==> src/rtl/rete_totale_sequencer_if.sv <==
// rtl/rete_totale_sequencer_if.sv - producer handshake plus Type A / Type B network signals
interface rete_totale_sequencer_if;
  logic        soc;
  logic [7:0]  x7_x0;
  logic        eoc;
  logic [3:0]  z3_z0;
  logic [3:0]  a_x3_x0;
  logic        a_b0;
  logic [7:0]  a_z7_z0;
  logic [15:0] b_x15_x0;
  logic [3:0]  b_z3_z0;

  // slave: the sequencer; master: producer together with the two combinational blocks
  modport slave (
    input  soc, x7_x0, a_z7_z0, b_z3_z0,
    output eoc, z3_z0, a_x3_x0, a_b0, b_x15_x0
  );

  modport master (
    output soc, x7_x0, a_z7_z0, b_z3_z0,
    input  eoc, z3_z0, a_x3_x0, a_b0, b_x15_x0
  );
endinterface

==> src/rtl/rete_totale_sequencer.sv <==
// rtl/rete_totale_sequencer.sv - sequences one shared Type A block over two nibbles, then Type B
module rete_totale_sequencer #(
  parameter int unsigned A_SETTLE = 1,
  parameter int unsigned B_SETTLE = 1
) (
  input  logic                   clock,
  input  logic                   reset,
  rete_totale_sequencer_if.slave bus
);

  typedef enum logic [2:0] {
    ST_READY = 3'd0,
    ST_HI    = 3'd1,
    ST_LO    = 3'd2,
    ST_EVAL  = 3'd3,
    ST_END   = 3'd4
  } star_t;

  localparam logic [3:0] A_LOAD = 4'(A_SETTLE - 1);
  localparam logic [3:0] B_LOAD = 4'(B_SETTLE - 1);

  star_t       star_q, star_d;
  logic [7:0]  x_q,    x_d;
  logic [15:0] w_q,    w_d;
  logic [3:0]  z_q,    z_d;
  logic        fb_q,   fb_d;
  logic [3:0]  cnt_q,  cnt_d;

  always_ff @(posedge clock) begin
    if (reset) begin
      star_q <= ST_READY;
      x_q    <= 8'h00;
      w_q    <= 16'h0000;
      z_q    <= 4'h0;
      fb_q   <= 1'b0;
      cnt_q  <= 4'h0;
    end else begin
      star_q <= star_d;
      x_q    <= x_d;
      w_q    <= w_d;
      z_q    <= z_d;
      fb_q   <= fb_d;
      cnt_q  <= cnt_d;
    end
  end

  // fb only moves at the EVAL exit, so both nibbles see the previous result's bit 0
  always_comb begin
    star_d = star_q;
    x_d    = x_q;
    w_d    = w_q;
    z_d    = z_q;
    fb_d   = fb_q;
    cnt_d  = cnt_q;
    case (star_q)
      ST_READY: begin
        if (bus.soc) begin
          x_d    = bus.x7_x0;
          cnt_d  = A_LOAD;
          star_d = ST_HI;
        end
      end
      ST_HI: begin
        if (cnt_q == 4'h0) begin
          w_d[15:8] = bus.a_z7_z0;
          cnt_d     = A_LOAD;
          star_d    = ST_LO;
        end else begin
          cnt_d = cnt_q - 4'h1;
        end
      end
      ST_LO: begin
        if (cnt_q == 4'h0) begin
          w_d[7:0] = bus.a_z7_z0;
          cnt_d    = B_LOAD;
          star_d   = ST_EVAL;
        end else begin
          cnt_d = cnt_q - 4'h1;
        end
      end
      ST_EVAL: begin
        if (cnt_q == 4'h0) begin
          z_d    = bus.b_z3_z0;
          fb_d   = bus.b_z3_z0[0];
          star_d = ST_END;
        end else begin
          cnt_d = cnt_q - 4'h1;
        end
      end
      ST_END: begin
        // soc must fall before another conversion can be accepted
        if (!bus.soc) begin
          star_d = ST_READY;
        end
      end
      default: begin
        star_d = ST_READY;
      end
    endcase
  end

  always_comb begin
    case (star_q)
      ST_HI:   bus.a_x3_x0 = x_q[7:4];
      ST_LO:   bus.a_x3_x0 = x_q[3:0];
      default: bus.a_x3_x0 = 4'h0;
    endcase
  end

  assign bus.eoc      = (star_q == ST_READY) || (star_q == ST_END);
  assign bus.z3_z0    = z_q;
  assign bus.b_x15_x0 = w_q;
  assign bus.a_b0     = fb_q;

endmodule

==> src/flat_wrapper.sv <==
// flat-port wrapper written by rule: the top's interface ports become plain ports
module rete_totale_sequencer_flat 
#(
  parameter int unsigned A_SETTLE = 1,
  parameter int unsigned B_SETTLE = 1
)
  (clock, reset, bus_soc, bus_x7_x0, bus_a_z7_z0, bus_b_z3_z0, bus_eoc, bus_z3_z0, bus_a_x3_x0, bus_a_b0, bus_b_x15_x0);
  rete_totale_sequencer_if bus_i ();
  input  logic clock;
  input  logic reset;
  input wire logic [$bits(bus_i.soc)-1:0] bus_soc;
  input wire logic [$bits(bus_i.x7_x0)-1:0] bus_x7_x0;
  input wire logic [$bits(bus_i.a_z7_z0)-1:0] bus_a_z7_z0;
  input wire logic [$bits(bus_i.b_z3_z0)-1:0] bus_b_z3_z0;
  output wire logic [$bits(bus_i.eoc)-1:0] bus_eoc;
  output wire logic [$bits(bus_i.z3_z0)-1:0] bus_z3_z0;
  output wire logic [$bits(bus_i.a_x3_x0)-1:0] bus_a_x3_x0;
  output wire logic [$bits(bus_i.a_b0)-1:0] bus_a_b0;
  output wire logic [$bits(bus_i.b_x15_x0)-1:0] bus_b_x15_x0;
  assign bus_i.soc = bus_soc;
  assign bus_i.x7_x0 = bus_x7_x0;
  assign bus_i.a_z7_z0 = bus_a_z7_z0;
  assign bus_i.b_z3_z0 = bus_b_z3_z0;
  assign bus_eoc = bus_i.eoc;
  assign bus_z3_z0 = bus_i.z3_z0;
  assign bus_a_x3_x0 = bus_i.a_x3_x0;
  assign bus_a_b0 = bus_i.a_b0;
  assign bus_b_x15_x0 = bus_i.b_x15_x0;
  rete_totale_sequencer #(.A_SETTLE(A_SETTLE), .B_SETTLE(B_SETTLE)) u_core (.clock(clock), .reset(reset), .bus(bus_i));
endmodule
==> config.mk <==
export PLATFORM = asap7
export DESIGN_NAME = rete_totale_sequencer_flat
export DESIGN_NICKNAME = d
export VERILOG_FILES = /design/src/rtl/rete_totale_sequencer_if.sv /design/src/rtl/rete_totale_sequencer.sv /design/src/flat_wrapper.sv
export SDC_FILE = /design/constraint.sdc
export NUM_CORES = 1
export LEC_CHECK = 0
export BUFFER_PORTS_ARGS = -buffer_cell BUFx3_ASAP7_75t_R
export CORE_MARGIN = 2.5
export CORE_UTILIZATION = 29
export CORNER = WC
export DETAILED_ROUTE_END_ITERATION = 6
export PLACE_DENSITY = 0.52
export SLEW_MARGIN = 20
export SYNTH_ARGS = -nofsm -noshare
export SYNTH_HDL_FRONTEND = slang
export SYNTH_SLANG_ARGS = --single-unit
==> constraint.sdc <==
# times in ps, capacitances in fF
create_clock -name clock -period 490 [get_ports clock]
set_input_delay 98 -clock clock [delete_from_list [all_inputs] [get_ports clock]]
set_output_delay 98 -clock clock [all_outputs]
set_load 0.5 [all_outputs]
## Yosys cells after proc, flatten, opt, wreduce, memory -nomap -nowiden

Index checks and enable logic that the tools add are counted.

- Register bits after elaboration: 36
- Output and inout bits: 26
- Word-level logic and storage cells: 40

- $add $sub $neg: 1
- Eq/ne operators: 10
- Muxes and demuxes: 11
- Reductions and logical operators: 11

Operators by type and width:

| cell | count |
|---|---|
| two-way mux 3 bit | 5 |
| case mux 3 bit (5 select lines) | 1 |
| two-way mux 4 bit | 3 |
| case mux 4 bit (3 select lines) | 1 |
| case mux 4 bit (2 select lines) | 1 |
| AND reduction 2 bit | 4 |
| equality test 3 x 2 -> 1 bit, second input constant | 2 |
| != test 2 x 1 -> 1 bit, second input constant | 3 |
| != test 2 bit, second input constant | 3 |
| AND reduction 5 bit | 1 |
| logical NOT 4 bit | 1 |
| subtractor 4 x 1 -> 4 bit, second input constant | 1 |
| equality test 3 x 1 -> 1 bit, second input constant | 1 |
| equality test 3 bit, second input constant | 1 |
| logical NOT 3 bit | 1 |
| AND reduction 3 bit | 1 |
| nonzero test 3 bit | 1 |
| OR reduction 2 bit | 1 |
| logical OR 1 bit | 1 |

## Depth between registers and ports, before layout

Gate-level depths: netlist of run 1.

- Word-level depth: 4
- Depth in mapped cells: 8
- Mapped depth without buffers: 4

## Worst setup path after synthesis of run 1

No wires, ideal clock.

- Path type: reg2reg
- From: register u_core.cnt_q[0]
- To: register u_core.w_q[7] (netlist: u_core.bus.b_x15_x0[7])
- Setup time: 26.8 ps
- Arrival time: 341.1 ps
- Data required time: 463.2 ps
- Setup slack: 122.0 ps
- Stages on the path, launching flop included: 8
- Buffers on the path: 3
- Cell sequence: DFFHQNx1 -> NAND2x1 -> OR5x1 -> BUFx6f -> BUFx12f -> NAND2x1 -> OA211x2 -> BUFx6f

- Longest elaborated chain between the ends: 2

RTL lines:

| item | RTL line | text |
|---|---|---|
| start: declaration | rete_totale_sequencer.sv:27 | `logic [3:0] cnt_q, cnt_d;` |
| start signal: assignment | rete_totale_sequencer.sv:43 | `cnt_q <= cnt_d;` |
| logical NOT 4 bit | rete_totale_sequencer.sv:73 | `if (cnt_q == 4'h0) begin` |
| AND reduction 2 bit (no line) | -- |  |
| end signal: assignment | rete_totale_sequencer.sv:40 | `w_q <= w_d;` |
| end: declaration | rete_totale_sequencer.sv:24 | `logic [15:0] w_q, w_d;` |

Every way passes these cells.
A chain may end at the register's enable or synchronous reset.

## Worst setup path after layout of run 1

- From: register u_core.star_q[0]
- To: output bus_a_x3_x0[1]

- Longest elaborated chain between the ends: 2

RTL lines:

| item | RTL line | text |
|---|---|---|
| start: declaration | rete_totale_sequencer.sv:22 | `star_t star_q, star_d;` |
| start signal: assignment | rete_totale_sequencer.sv:38 | `star_q <= star_d;` |
| equality test 3 x 2 -> 1 bit or equality test 3 x 1 -> 1 bit (tied branches) | rete_totale_sequencer.sv:103 | `case (star_q)` |
| case mux 4 bit (2 select lines) (*) | rete_totale_sequencer.sv:103 |  |
| end: declaration | flat_wrapper.sv:17 | `output wire logic [$bits(bus_i.a_x3_x0)-1:0] bus_a_x3_x0;` |

Every way passes the cells marked *; elsewhere a longest branch is shown, timed or not.

==> implementation parameters, run 1 <==
Parameter                              Value

Timing
  Slew Limit Fails    0
  Final period utilization    0.968
  Final setup viols    0
  Final min period    474 ps
  Max Fclk    approximately 2100 MHz
  Slew at the pin with the worst max-slew slack    approximately 210 ps
  Final Hold Fails    0
  Worst-case headroom to the max-slew limit    0.354
  Final Skew    around 6.7 ps
  Hold Worst Slack    ~33 ps

Finish
  Number of antenna diodes    0
  Layout-stage area growth over the synthesis result    9.28%
  Fraction of layout instances using a drive strength above 1    0.469
  Final design instance area without fill    29.4 um^2
  Filler cell count in the final layout    430
  Final net count    roughly 250

Clocking
  Latest clock arrival within the worst-skew pair    roughly 77 ps
  CTS H-tree depth    2
  Clock transition at the registers of the reported paths    roughly 49 ps
  TritonCTS Buffers    5
  Clock sink count    35
  Root buffer selected by CTS    BUFx2_ASAP7_75t_R
  Maximum clock insertion buffer count    2
  TritonCTS clock tree    done

Route
  Total Routed Length    between 500 and 600 um
  First-pass iteration count of the detailed router    4
  Via density per instance    between 5 and 6
  DRC violation total after the first TritonRoute iteration    between 60 and 70
  Routed wire per std cell    about 1.8 um
  Vias    around 1.6k
  Number of nets with antenna violations after detailed routing    0
  DRC    0

Min path
  End of the worst hold path    u_core.cnt_q[2]
  Worst Hold Depth    2
  Worst min path class    in2reg
  Launch point of the worst hold path    reset

Floorplanning
  Core outline area    87.7 um^2
  Die ar.    between 200 and 250 um^2
  Initial core utilization    0.306
  Num rows    34
  # IOs    between 40 and 50
  Chip Width    about 15 um
  Die Ht    ~15 um

Worst setup path
  Crit Reg-Reg Startpoint    u_core.star_q[1]
  Worst Path Arrival    376 ps
  Maximum fanout along the worst path    9
  Depth of the most critical reg-to-reg path    4
  Data required time at the worst endpoint    392 ps
  Endpoint of the worst register-to-register path    u_core.bus.b_x15_x0[1]
  Worst reg-to-reg setup slack    approximately 85 ps
  Setup crit start kind    register
  Start-to-end type of the worst setup path    reg2out
  Nature of the critical path endpoint    output port

Place
  Final estimated routing congestion in global placement    between 0.4 and 0.5
  DP HPWL    ~400 um
  Buffers on Ports    48
  Placed cell areas    28.3 um^2

Global routing
  Total gr overflow    0
  Global-route total usage across every layer    0.0304
  Wire length of the first global-routing pass    ~810 um
  Largest net degree at the start of global routing    18
  Number of global-route vias before repair    roughly 1.6k

Power and ir drop
  Leakage power    ~0.4 uW
  Worst IR Drop VDD    between 1 and 1.5 mV
  Areal power density over the cells    5930 nW/um^2

Run
  Number of maximum-capacitance constraint violations    0

Synthesis
  Post-Synthesis Net Count    228
  Area fraction in and, or, nand and nor cells after synthesis    0.192
  Average footprint of a synthesized cell    around 0.13 um^2
  Adder and majority gate portion of the synthesized area    0
  Count of cell types in the netlist    27
  Combined area of all synthesized cells    between 20 and 30 um^2
  Dominant combinational cell family by area after synthesis    buffers and inverters
  XOR/XNOR share of the synthesized area    0
  Number of instances in the synthesized netlist    205
  Post-synthesis sequential area ratio    0.380
  Dominant register cell in the synthesized netlist    DFFHQNx1_ASAP7_75t_R
  Share of flip-flops with an asynchronous set or reset after synthesis    0
  Synth warnings    1
  Compound-cell area share of the yosys netlist    0.197
  Yosys reg bits    35

Outcome
  Outcome    completed
==> timing repair <==
item / 4_1_cts / 5_1_grt
setup buffers: 2 / 0
endpoints found under the hold margin: 0 / 0
hold buffers: 0 / 0
cloned: 0 / 0
pin swaps: 0 / 0
gates resized for setup: 0 / 1
endpoints found under the setup margin: 4 / 4
==> where the power goes <==
part | leakage (uW) | switching (uW) | internal [uW]
Clock | 0.0157 | 22.3 | 24.9
Sequential | 0.0942 | 5.71 | 77.8
Combinational | 0.284 | 18.4 | 24.6
==> per-stage QoR <==
step	total power, uW	setup TNS [ps]	cells	worst slack [ps]	util
6_report	174	0	292	15.6	0.335
5_1_grt	182	-2.38	292	-1.54	0.335
4_1_cts	177	0	292	1.91	0.334
3_5_place_dp	130	0	283	77.0	0.323
3_3_place_gp	130	0	283	83.8	0.323
2_1_floorplan	132	0	205	122	-
==> cell families (layout without fill, tap and decap cells) <==
| kind of cell | Yosys count | count (layout) |
|---|---|---|
| AND/OR/NAND/NOR | 57 | 57 |
| buffers and inverters | 68 | 87 |
| AO/OA/AOI/OAI | 45 | 45 |
| flip-flops | 35 | 35 |
==> routing by layer <==
metal	routed length [um]	GRT usage	up-vias
M1	-	-	686
M2	216	0.0654	825
M5	44	0.0171	0
M4	63	0.0218	25
M3	200	0.0473	94
M6	0	0	0
M7	0	0	-
==> critical path, stage by stage, from the launching register on <==
cell and delay, ps:
DFFHQNx2_ASAP7_75t_R 135, NAND2x1_ASAP7_75t_R 69, OAI22x1_ASAP7_75t_R 31, AND2x2_ASAP7_75t_R 37
BUFx3_ASAP7_75t_R 26
==> worst max-delay path by stage <==
stage                           startpoint                     end  slack, ps  cells past startpoint
after floorplan            u_core.cnt_q[0]  u_core.bus.b_x15_x0[7]        122                      7
after global placement    u_core.star_q[0]  u_core.bus.b_x15_x0[2]         84                      4
after detailed placement  u_core.star_q[0]  u_core.bus.b_x15_x0[2]         77                      4
after CTS                 u_core.star_q[0]          bus_a_x3_x0[1]          2                      4
after global routing      u_core.star_q[0]          bus_a_x3_x0[2]         -2                      4
final                     u_core.star_q[0]          bus_a_x3_x0[1]         16                      4
==> cells in the mapped netlist (2+ instances only) <==
cell type | number | share of area
BUFx2_ASAP7_75t_R | 16 | 0.043
NAND2x1_ASAP7_75t_R | 30 | 0.098
AO21x1_ASAP7_75t_R | 7 | 0.023
INVx1_ASAP7_75t_R | 24 | 0.039
BUFx6f_ASAP7_75t_R | 21 | 0.11
AND4x1_ASAP7_75t_R | 2 | 0.0076
OR4x1_ASAP7_75t_R | 2 | 0.0076
OA211x2_ASAP7_75t_R | 29 | 0.13
INVx2_ASAP7_75t_R | 2 | 0.0043
OR2x2_ASAP7_75t_R | 2 | 0.0065
DFFHQNx1_ASAP7_75t_R | 35 | 0.38
NOR2x1_ASAP7_75t_R | 4 | 0.013
OR5x1_ASAP7_75t_R | 2 | 0.0087
BUFx12f_ASAP7_75t_R | 2 | 0.020
AND2x2_ASAP7_75t_R | 8 | 0.026
OR3x1_ASAP7_75t_R | 2 | 0.0065
AND3x1_ASAP7_75t_R | 4 | 0.013
OAI22x1_ASAP7_75t_R | 4 | 0.022
==> cell usage in the layout (no fill, tap or decap), drive strengths merged <==
| cell | instances |
|---|---|
| AND2 | 8 |
| BUF | 59 |
| OR2 | 2 |
| AND4 | 2 |
| AOI221 | 1 |
| AND3 | 4 |
| OR3 | 2 |
| OAI22 | 4 |
| OA211 | 29 |
| NOR2 | 4 |
| NAND2 | 31 |
| AOI21 | 1 |
| AO32 | 1 |
| OA21 | 1 |
| INV | 28 |
| OR5 | 2 |
| DFFHQN | 35 |
| AO21 | 7 |
| OR4 | 2 |
| AOI211 | 1 |
==> area by class of cell <==
class / instances / area (um^2) / area share
clock buffers: 6 / 0.802 / 0.0273
clock inverters: 1 / 0.0729 / 0.00248
inverters: 27 / 1.25 / 0.0427
multi-input cells: 102 / 10.5 / 0.356
flip-flops and latches: 35 / 10.2 / 0.348
well taps: 68 / 1.98 / 0.0675
repair buffers: 53 / 4.58 / 0.156
==> sequential cells by signal, summed over array words and instances, names as in the netlist <==
register	flops
u_core.star_q	3
u_core.cnt_q	4
u_core.bus.z3_z0	4
u_core.x_q	8
u_core.bus.b_x15_x0	16
(Power assumes the default switching activity.)
==> run 2, diff against run 1 <==
--- a/config.mk
+++ b/config.mk
@@ -8,2 +8,4 @@
 export BUFFER_PORTS_ARGS = -buffer_cell BUFx3_ASAP7_75t_R
+export CELL_PAD_IN_SITES_DETAIL_PLACEMENT = 1
+export CELL_PAD_IN_SITES_GLOBAL_PLACEMENT = 1
 export CORE_MARGIN = 2.5
@@ -12,3 +14,3 @@
 export DETAILED_ROUTE_END_ITERATION = 6
-export PLACE_DENSITY = 0.52
+export PLACE_DENSITY = 0.71
 export SLEW_MARGIN = 20
==> constraint.sdc (replaced) <==
# times in ps, capacitances in fF
create_clock -name clock -period 490 [get_ports clock]
set_input_delay 73.5 -clock clock [delete_from_list [all_inputs] [get_ports clock]]
set_output_delay 73.5 -clock clock [all_outputs]
set_load 0.5 [all_outputs]
==> run 2 against run 1 <==
Sequential share of layout area decreased by 0.41 points. Largest power group unchanged. Critical path depth unchanged. Non-clock buffer count shrank 2. Critical path type unchanged. Clock-buffer cell count increased by 1. Power is 11% higher. Flip-flop and latch count unchanged. Critical endpoint is now bus_a_x3_x0[2]. Register-to-register slack lost 24 ps. Via count is 0.49% lower. Clock skew is 0.95 ps higher. Die area stayed put.
==> implementation parameters, run 2 (synthesized netlist as in run 1, its figures left out) <==
Parameter                              Value

Clocking
  Clock sink count    35 (unchanged)
  Clock transition at the registers of the reported paths    59 ps (was 49 ps)
  Count of cells resized by post-cts repair    0 (unchanged)
  Latest clock arrival within the worst-skew pair    81 ps (was 77 ps)
  Root buffer selected by CTS    BUFx2_ASAP7_75t_R (unchanged)
  Maximum clock insertion buffer count    2 (unchanged)
  TritonCTS Buffers    5 (unchanged)
  TritonCTS clock tree    done (unchanged)
  Post-CTS setup buffer count    0 (was 2)
  CTS H-tree depth    2 (unchanged)

Min path
  Worst Hold Depth    3 (was 2)
  Worst min path class    in2reg (unchanged)
  End of the worst hold path    u_core.cnt_q[2] (unchanged)
  Launch point of the worst hold path    reset (unchanged)

Timing
  Final min period    470 ps (was 474 ps)
  Max Fclk    2130 MHz (was 2110 MHz)
  Slew Limit Fails    0 (unchanged)
  Crit path setup slack, layout    19.8 ps (was 15.6 ps)
  Final setup viols    0 (unchanged)
  Final period utilization    0.960 (was 0.968)
  Slew at the pin with the worst max-slew slack    209 ps (was 207 ps)
  Sum of negative setup slack    0 ps (unchanged)
  Worst-case headroom to the max-slew limit    0.348 (was 0.354)
  Unrepaired setup endpoints after global routing    false
  Final Hold Fails    0 (unchanged)
  Final Skew    7.65 ps (was 6.70 ps)

Finish
  Commonest non-fill, non-tap cell in the layout    BUFx3_ASAP7_75t_R (unchanged)
  Final net count    245 (was 247)
  Fraction of layout instances using a drive strength above 1    0.462 (was 0.469)
  Final design instance area without fill    29.7 um^2 (was 29.4 um^2)
  Highest-count cells in the layout ignoring fill and taps    BUFx3_ASAP7_75t_R (48), DFFHQNx1_ASAP7_75t_R (35), NAND2x1_ASAP7_75t_R (30), OA211x2_ASAP7_75t_R (29), INVx1_ASAP7_75t_R (24) (was BUFx3_ASAP7_75t_R (49), DFFHQNx1_ASAP7_75t_R (34), NAND2x1_ASAP7_75t_R (30), OA211x2_ASAP7_75t_R (29), INVx1_ASAP7_75t_R (24))
  Layout-stage area growth over the synthesis result    10.4% (was 9.28%)
  Number of antenna diodes    0 (unchanged)
  Largest register FFs    16 (unchanged)
  Filler cell count in the final layout    493 (was 430)

Place
  Placed cell areas    28.2 um^2 (was 28.3 um^2)
  Setup slack after placement    71.7 ps (was 77.0 ps)
  DP HPWL    430 um (was 400 um)
  Buffers on Ports    48 (unchanged)
  Final estimated routing congestion in global placement    0.500 (was 0.485)

Route
  M2 wire length    220 um (was 216 um)
  Routed wire per std cell    1.88 um (was 1.79 um)
  DRC    0 (unchanged)
  M3 WL    220 um (was 200 um)
  Via density per instance    5.57 (was 5.58)
  Vias    1622 (was 1630)
  Number of nets with antenna violations after detailed routing    0 (unchanged)
  Total Routed Length    546 um (was 524 um)
  DRC violation total after the first TritonRoute iteration    15 (was 66)
  First-pass iteration count of the detailed router    2 (was 4)
  Wire length on M4    68 um (was 63 um)

Global routing
  M2 demand-to-capacity share in global routing    0.0618 (was 0.0654)
  Number of global-route vias before repair    1607 (was 1585)
  M4 routing resource usage after global routing    0.0247 (was 0.0218)
  Largest net degree at the start of global routing    21 (was 18)
  M3 global-route usage    0.0508 (was 0.0473)
  Most Crowded Layer GR    M2 (unchanged)
  Global-route total usage across every layer    0.0309 (was 0.0304)
  Total gr overflow    0 (unchanged)
  Wire length of the first global-routing pass    831 um (was 812 um)

Worst setup path
  Setup crit start kind    register (unchanged)
  Nature of the critical path endpoint    output port (unchanged)
  Start-to-end type of the worst setup path    reg2out (unchanged)
  Endpoint of the worst register-to-register path    u_core.bus.b_x15_x0[2] (was u_core.bus.b_x15_x0[1])
  Crit Reg-Reg Startpoint    u_core.star_q[0] (was u_core.star_q[1])
  Worst reg-to-reg setup slack    61 ps (was 85 ps)
  Maximum fanout along the worst path    9 (unchanged)
  Data required time at the worst endpoint    417 ps (was 392 ps)
  Depth of the most critical reg-to-reg path    4 (unchanged)
  Worst Path Arrival    397 ps (was 376 ps)

Floorplanning
  # IOs    49 (unchanged)
  Initial core utilization    0.306 (unchanged)
  Die Ht    14.6 um (unchanged)
  Chip Width    14.6 um (unchanged)
  Num rows    34 (unchanged)
  Die ar.    214 um^2 (unchanged)
  Core outline area    87.7 um^2 (unchanged)

Power and ir drop
  Worst IR Drop VDD    1.41 mV (was 1.43 mV)
  Areal power density over the cells    6540 nW/um^2 (was 5930 nW/um^2)
  Leakage power    0.401 uW (was 0.393 uW)

Run
  Number of maximum-capacitance constraint violations    0 (unchanged)

Outcome
  Outcome    completed (unchanged)
## run 2: area by class of cell
class | instances | area, um^2 | share of cell area
clock buffers | 7 | 1.24 | 0.0418
clock inverters | 1 | 0.117 | 0.00393
inverters | 27 | 1.25 | 0.0423
multi-input cells | 102 | 10.5 | 0.352
flip-flops and latches | 35 | 10.2 | 0.344
well taps | 68 | 1.98 | 0.0668
repair buffers | 51 | 4.42 | 0.149
## run 2: timing repair
action                     4_1_cts  5_1_grt
hold endpoints to repair         0        2
setup endpoints to repair        0        0
hold buffers                     0        1
## run 2: metal layers
metal  vias to the layer above  share of wire
M7                           -              0
M6                           0              0
M5                           0          0.068
M4                          28           0.12
M3                          77           0.40
M2                         834           0.40
M1                         683              -
## run 2: critical path, stage by stage, from the launching register on
cell and delay (ps):
DFFHQNx1_ASAP7_75t_R 141, NAND2x1_ASAP7_75t_R 79, OAI22x1_ASAP7_75t_R 31, AND2x2_ASAP7_75t_R 36, BUFx3_ASAP7_75t_R 27
## run 2: worst max-delay path by stage
| stage | start | to | cells after the start |
|---|---|---|---|
| global placement | u_core.star_q[0] | u_core.bus.b_x15_x0[4] | 4 |
| CTS | u_core.star_q[0] | bus_a_x3_x0[2] | 4 |
| finish | u_core.star_q[0] | bus_a_x3_x0[2] | 4 |
| global route | u_core.star_q[0] | bus_a_x3_x0[2] | 4 |
| detailed placement | u_core.star_q[0] | u_core.bus.b_x15_x0[1] | 4 |
| floorplan | u_core.cnt_q[0] | u_core.bus.b_x15_x0[7] | 7 |
## run 2: stage by stage
step | hold WS (ps) | utilization | power, uW | cells
6_report | 26.4 | 0.338 | 194 | 291
5_1_grt | 18.8 | 0.338 | 201 | 291
4_1_cts | 2.18 | 0.337 | 196 | 290
3_5_place_dp | 88.8 | 0.322 | 130 | 282
3_3_place_gp | 88.1 | 0.322 | 130 | 282
2_1_floorplan | 64.8 | - | 132 | 205
## run 2: power by group
group          total, uW  switching, uW  internal [uW]
sequential          84.1           6.19           77.8
clock               67.5           26.0           41.5
combinational       42.3           17.8           24.2
total                194           50.0            143
==> run 3, diff against run 2 <==
- BUFFER_PORTS_ARGS: -buffer_cell BUFx3_ASAP7_75t_R -> unset
- DONT_BUFFER_PORTS: unset -> 1
- HOLD_SLACK_MARGIN: unset -> 2.0
- PLACE_DENSITY: 0.71 -> 0.65
==> run 3 against run 2 <==
Power shrank 2.3%. Critical path depth is the same. Global-route usage shrank 0.093 points. Via count shrank 3.5%. Non-clock buffer count shrank 27. Flip-flop and latch count is the same. Worst setup slack gained 29 ps. Critical endpoint is now bus_a_x3_x0[3]. Largest power group unchanged. Highest routed layer unchanged.
==> implementation parameters, run 3 (synthesized netlist as in run 1, its figures left out) <==
Parameter                              Value

Clocking
  Clock transition at the registers of the reported paths    56 ps (was 59 ps)
  Post-CTS setup buffer count    0 (unchanged)
  TritonCTS Buffers    5 (unchanged)
  Clock sink count    35 (unchanged)
  Latest clock arrival within the worst-skew pair    79 ps (was 81 ps)
  Count of cells resized by post-cts repair    0 (unchanged)
  CTS H-tree depth    2 (unchanged)
  Maximum clock insertion buffer count    2 (unchanged)
  Root buffer selected by CTS    BUFx2_ASAP7_75t_R (unchanged)
  TritonCTS clock tree    done (unchanged)

Finish
  Highest-count cells in the layout ignoring fill and taps    DFFHQNx1_ASAP7_75t_R (35), NAND2x1_ASAP7_75t_R (30), OA211x2_ASAP7_75t_R (29), BUFx2_ASAP7_75t_R (29), INVx1_ASAP7_75t_R (24) (was BUFx3_ASAP7_75t_R (48), DFFHQNx1_ASAP7_75t_R (35), NAND2x1_ASAP7_75t_R (30), OA211x2_ASAP7_75t_R (29), INVx1_ASAP7_75t_R (24))
  Commonest non-fill, non-tap cell in the layout    DFFHQNx1_ASAP7_75t_R (was BUFx3_ASAP7_75t_R)
  Number of antenna diodes    0 (unchanged)
  Non-filler instance count after layout    264 (was 291)
  Final net count    218 (was 245)
  Largest register FFs    16 (unchanged)
  Layout-stage area growth over the synthesis result    0.814% (was 10.4%)
  Fraction of layout instances using a drive strength above 1    0.388 (was 0.462)

Floorplanning
  Chip Width    14.6 um (unchanged)
  # IOs    49 (unchanged)
  Die Ht    14.6 um (unchanged)
  Die ar.    214 um^2 (unchanged)
  Num rows    34 (unchanged)
  Core outline area    87.7 um^2 (unchanged)
  Initial core utilization    0.306 (unchanged)

Route
  Top sig layer    M5 (unchanged)
  DRC    0 (unchanged)
  Vias    1566 (was 1622)
  Wire length on M4    72 um (was 68 um)
  Routed wire per std cell    2.05 um (was 1.88 um)
  M3 WL    220 um (unchanged)
  M2 wire length    210 um (was 220 um)
  Via density per instance    5.93 (was 5.57)
  First-pass iteration count of the detailed router    2 (unchanged)
  Total Routed Length    542 um (was 546 um)
  Number of nets with antenna violations after detailed routing    0 (unchanged)
  DRC violation total after the first TritonRoute iteration    62 (was 15)

Power and ir drop
  Leakage power    0.320 uW (was 0.401 uW)
  Total power draw    189 uW (was 194 uW)
  Areal power density over the cells    6990 nW/um^2 (was 6540 nW/um^2)
  Worst IR Drop VDD    1.21 mV (was 1.41 mV)

Min path
  End of the worst hold path    u_core.cnt_q[2] (unchanged)
  Launch point of the worst hold path    reset (unchanged)
  Worst Hold Depth    2 (was 3)
  Worst min path class    in2reg (unchanged)

Worst setup path
  Stage delay of the slowest cell on the critical path    110 ps (was 141 ps)
  Worst Path Arrival    368 ps (was 397 ps)
  Number of buffer and inverter stages on the critical path    1 (unchanged)
  Setup crit start kind    register (unchanged)
  Nature of the critical path endpoint    output port (unchanged)
  Depth of the most critical reg-to-reg path    4 (unchanged)
  Worst reg-to-reg setup slack    73 ps (was 61 ps)
  Data required time at the worst endpoint    417 ps (about the same)
  Maximum fanout along the worst path    7 (was 9)
  Endpoint of the worst register-to-register path    u_core.bus.b_x15_x0[10] (was u_core.bus.b_x15_x0[2])
  Cells along the critical path    BUFx2 > NAND2x1 > OAI22x1 > AND2x2 (was NAND2x1 > OAI22x1 > AND2x2 > BUFx3)
  Start-to-end type of the worst setup path    reg2out (unchanged)
  Top delay family on crit path    flip-flops (unchanged)
  Critical-path cell with the highest stage delay    DFFHQNx1_ASAP7_75t_R (unchanged)
  Crit Reg-Reg Startpoint    u_core.star_q[1] (was u_core.star_q[0])

Outcome
  Outcome    completed (unchanged)

Timing
  Sum of negative setup slack    0 ps (unchanged)
  Worst-case headroom to the max-slew limit    0.350 (was 0.348)
  Final period utilization    0.900 (was 0.960)
  Final Skew    7.34 ps (was 7.65 ps)
  Max Fclk    2270 MHz (was 2130 MHz)
  Slew at the pin with the worst max-slew slack    208 ps (was 209 ps)
  Final min period    441 ps (was 470 ps)
  Final setup viols    0 (unchanged)
  Slew Limit Fails    0 (unchanged)
  Unrepaired setup endpoints after global routing    false (unchanged)
  Final Hold Fails    0 (unchanged)

Run
  Number of maximum-capacitance constraint violations    0 (unchanged)

Global routing
  Largest net degree at the start of global routing    28 (was 21)
  Number of global-route vias before repair    1491 (was 1607)
  Wire length of the first global-routing pass    790 um (was 831 um)
  Total gr overflow    0 (unchanged)
  Global-route total usage across every layer    0.0299 (was 0.0309)

Place
  Buffers on Ports    0 (was 48)
  Placed Cells    235 (was 282)
  Final estimated routing congestion in global placement    0.490 (was 0.500)
  DP HPWL    407 um (was 430 um)
-- run 3: layer usage --
layer / GRT usage / up-vias
M7: 0 / -
M6: 0 / 0
M4: 0.0282 / 29
M1: - / 629
M5: 0.0184 / 0
M2: 0.0540 / 823
M3: 0.0494 / 85
-- run 3: area by class of cell --
cell class | instances | area, um^2
Clock buffer | 8 | 1.44
Inverter | 27 | 1.25
Sequential cell | 35 | 10.2
Timing Repair Buffer | 24 | 1.75
Tap cell | 68 | 1.98
Multi-Input combinational cell | 102 | 10.5
Fill cell | 466 | 60.7
-- run 3: worst max path at each step --
| stage | start | endpoint | slack [ps] | cells past startpoint |
|---|---|---|---|---|
| 2_1_floorplan | u_core.cnt_q[0] | u_core.bus.b_x15_x0[7] | 122 | 7 |
| 3_3_place_gp | u_core.star_q[1] | u_core.bus.b_x15_x0[11] | 84 | 4 |
| 3_5_place_dp | u_core.star_q[1] | u_core.bus.b_x15_x0[9] | 80 | 4 |
| 4_1_cts | u_core.star_q[0] | bus_a_x3_x0[3] | 46 | 4 |
| 5_1_grt | u_core.star_q[1] | bus_a_x3_x0[3] | 25 | 4 |
| 6_report | u_core.star_q[0] | bus_a_x3_x0[3] | 49 | 4 |
-- run 3: worst register-to-register path, stage delays in order (launching register included) --
cell and delay [ps]:
DFFHQNx1_ASAP7_75t_R 127, INVx2_ASAP7_75t_R 37, OR5x1_ASAP7_75t_R 144, NAND2x1_ASAP7_75t_R 42, OA211x2_ASAP7_75t_R 46
-- run 3: per-stage QoR --
step                      hold WS (ps)   util  setup WS [ps]  area, um^2
after global routing              2.20  0.309           25.2        27.1
after CTS                         2.97  0.292           45.6        25.6
final                             8.02  0.309           49.0        27.1
after floorplan                   64.8      -            122        26.9
after detailed placement          65.8  0.275           80.1        24.1
after global placement            65.9  0.275           83.5        24.1
-- run 3: what timing repair did --
item                       in CTS  in global routing
hold endpoints to repair        4                 26
setup endpoints to repair       0                  0
hold buffers                    1                 20
-- run 3: report_power, final --
group | internal (uW) | total [uW] | switching (uW)
clock | 46.8 | 71.6 | 24.8
sequential | 77.8 | 83.4 | 5.54
combinational | 17.2 | 34.4 | 16.9
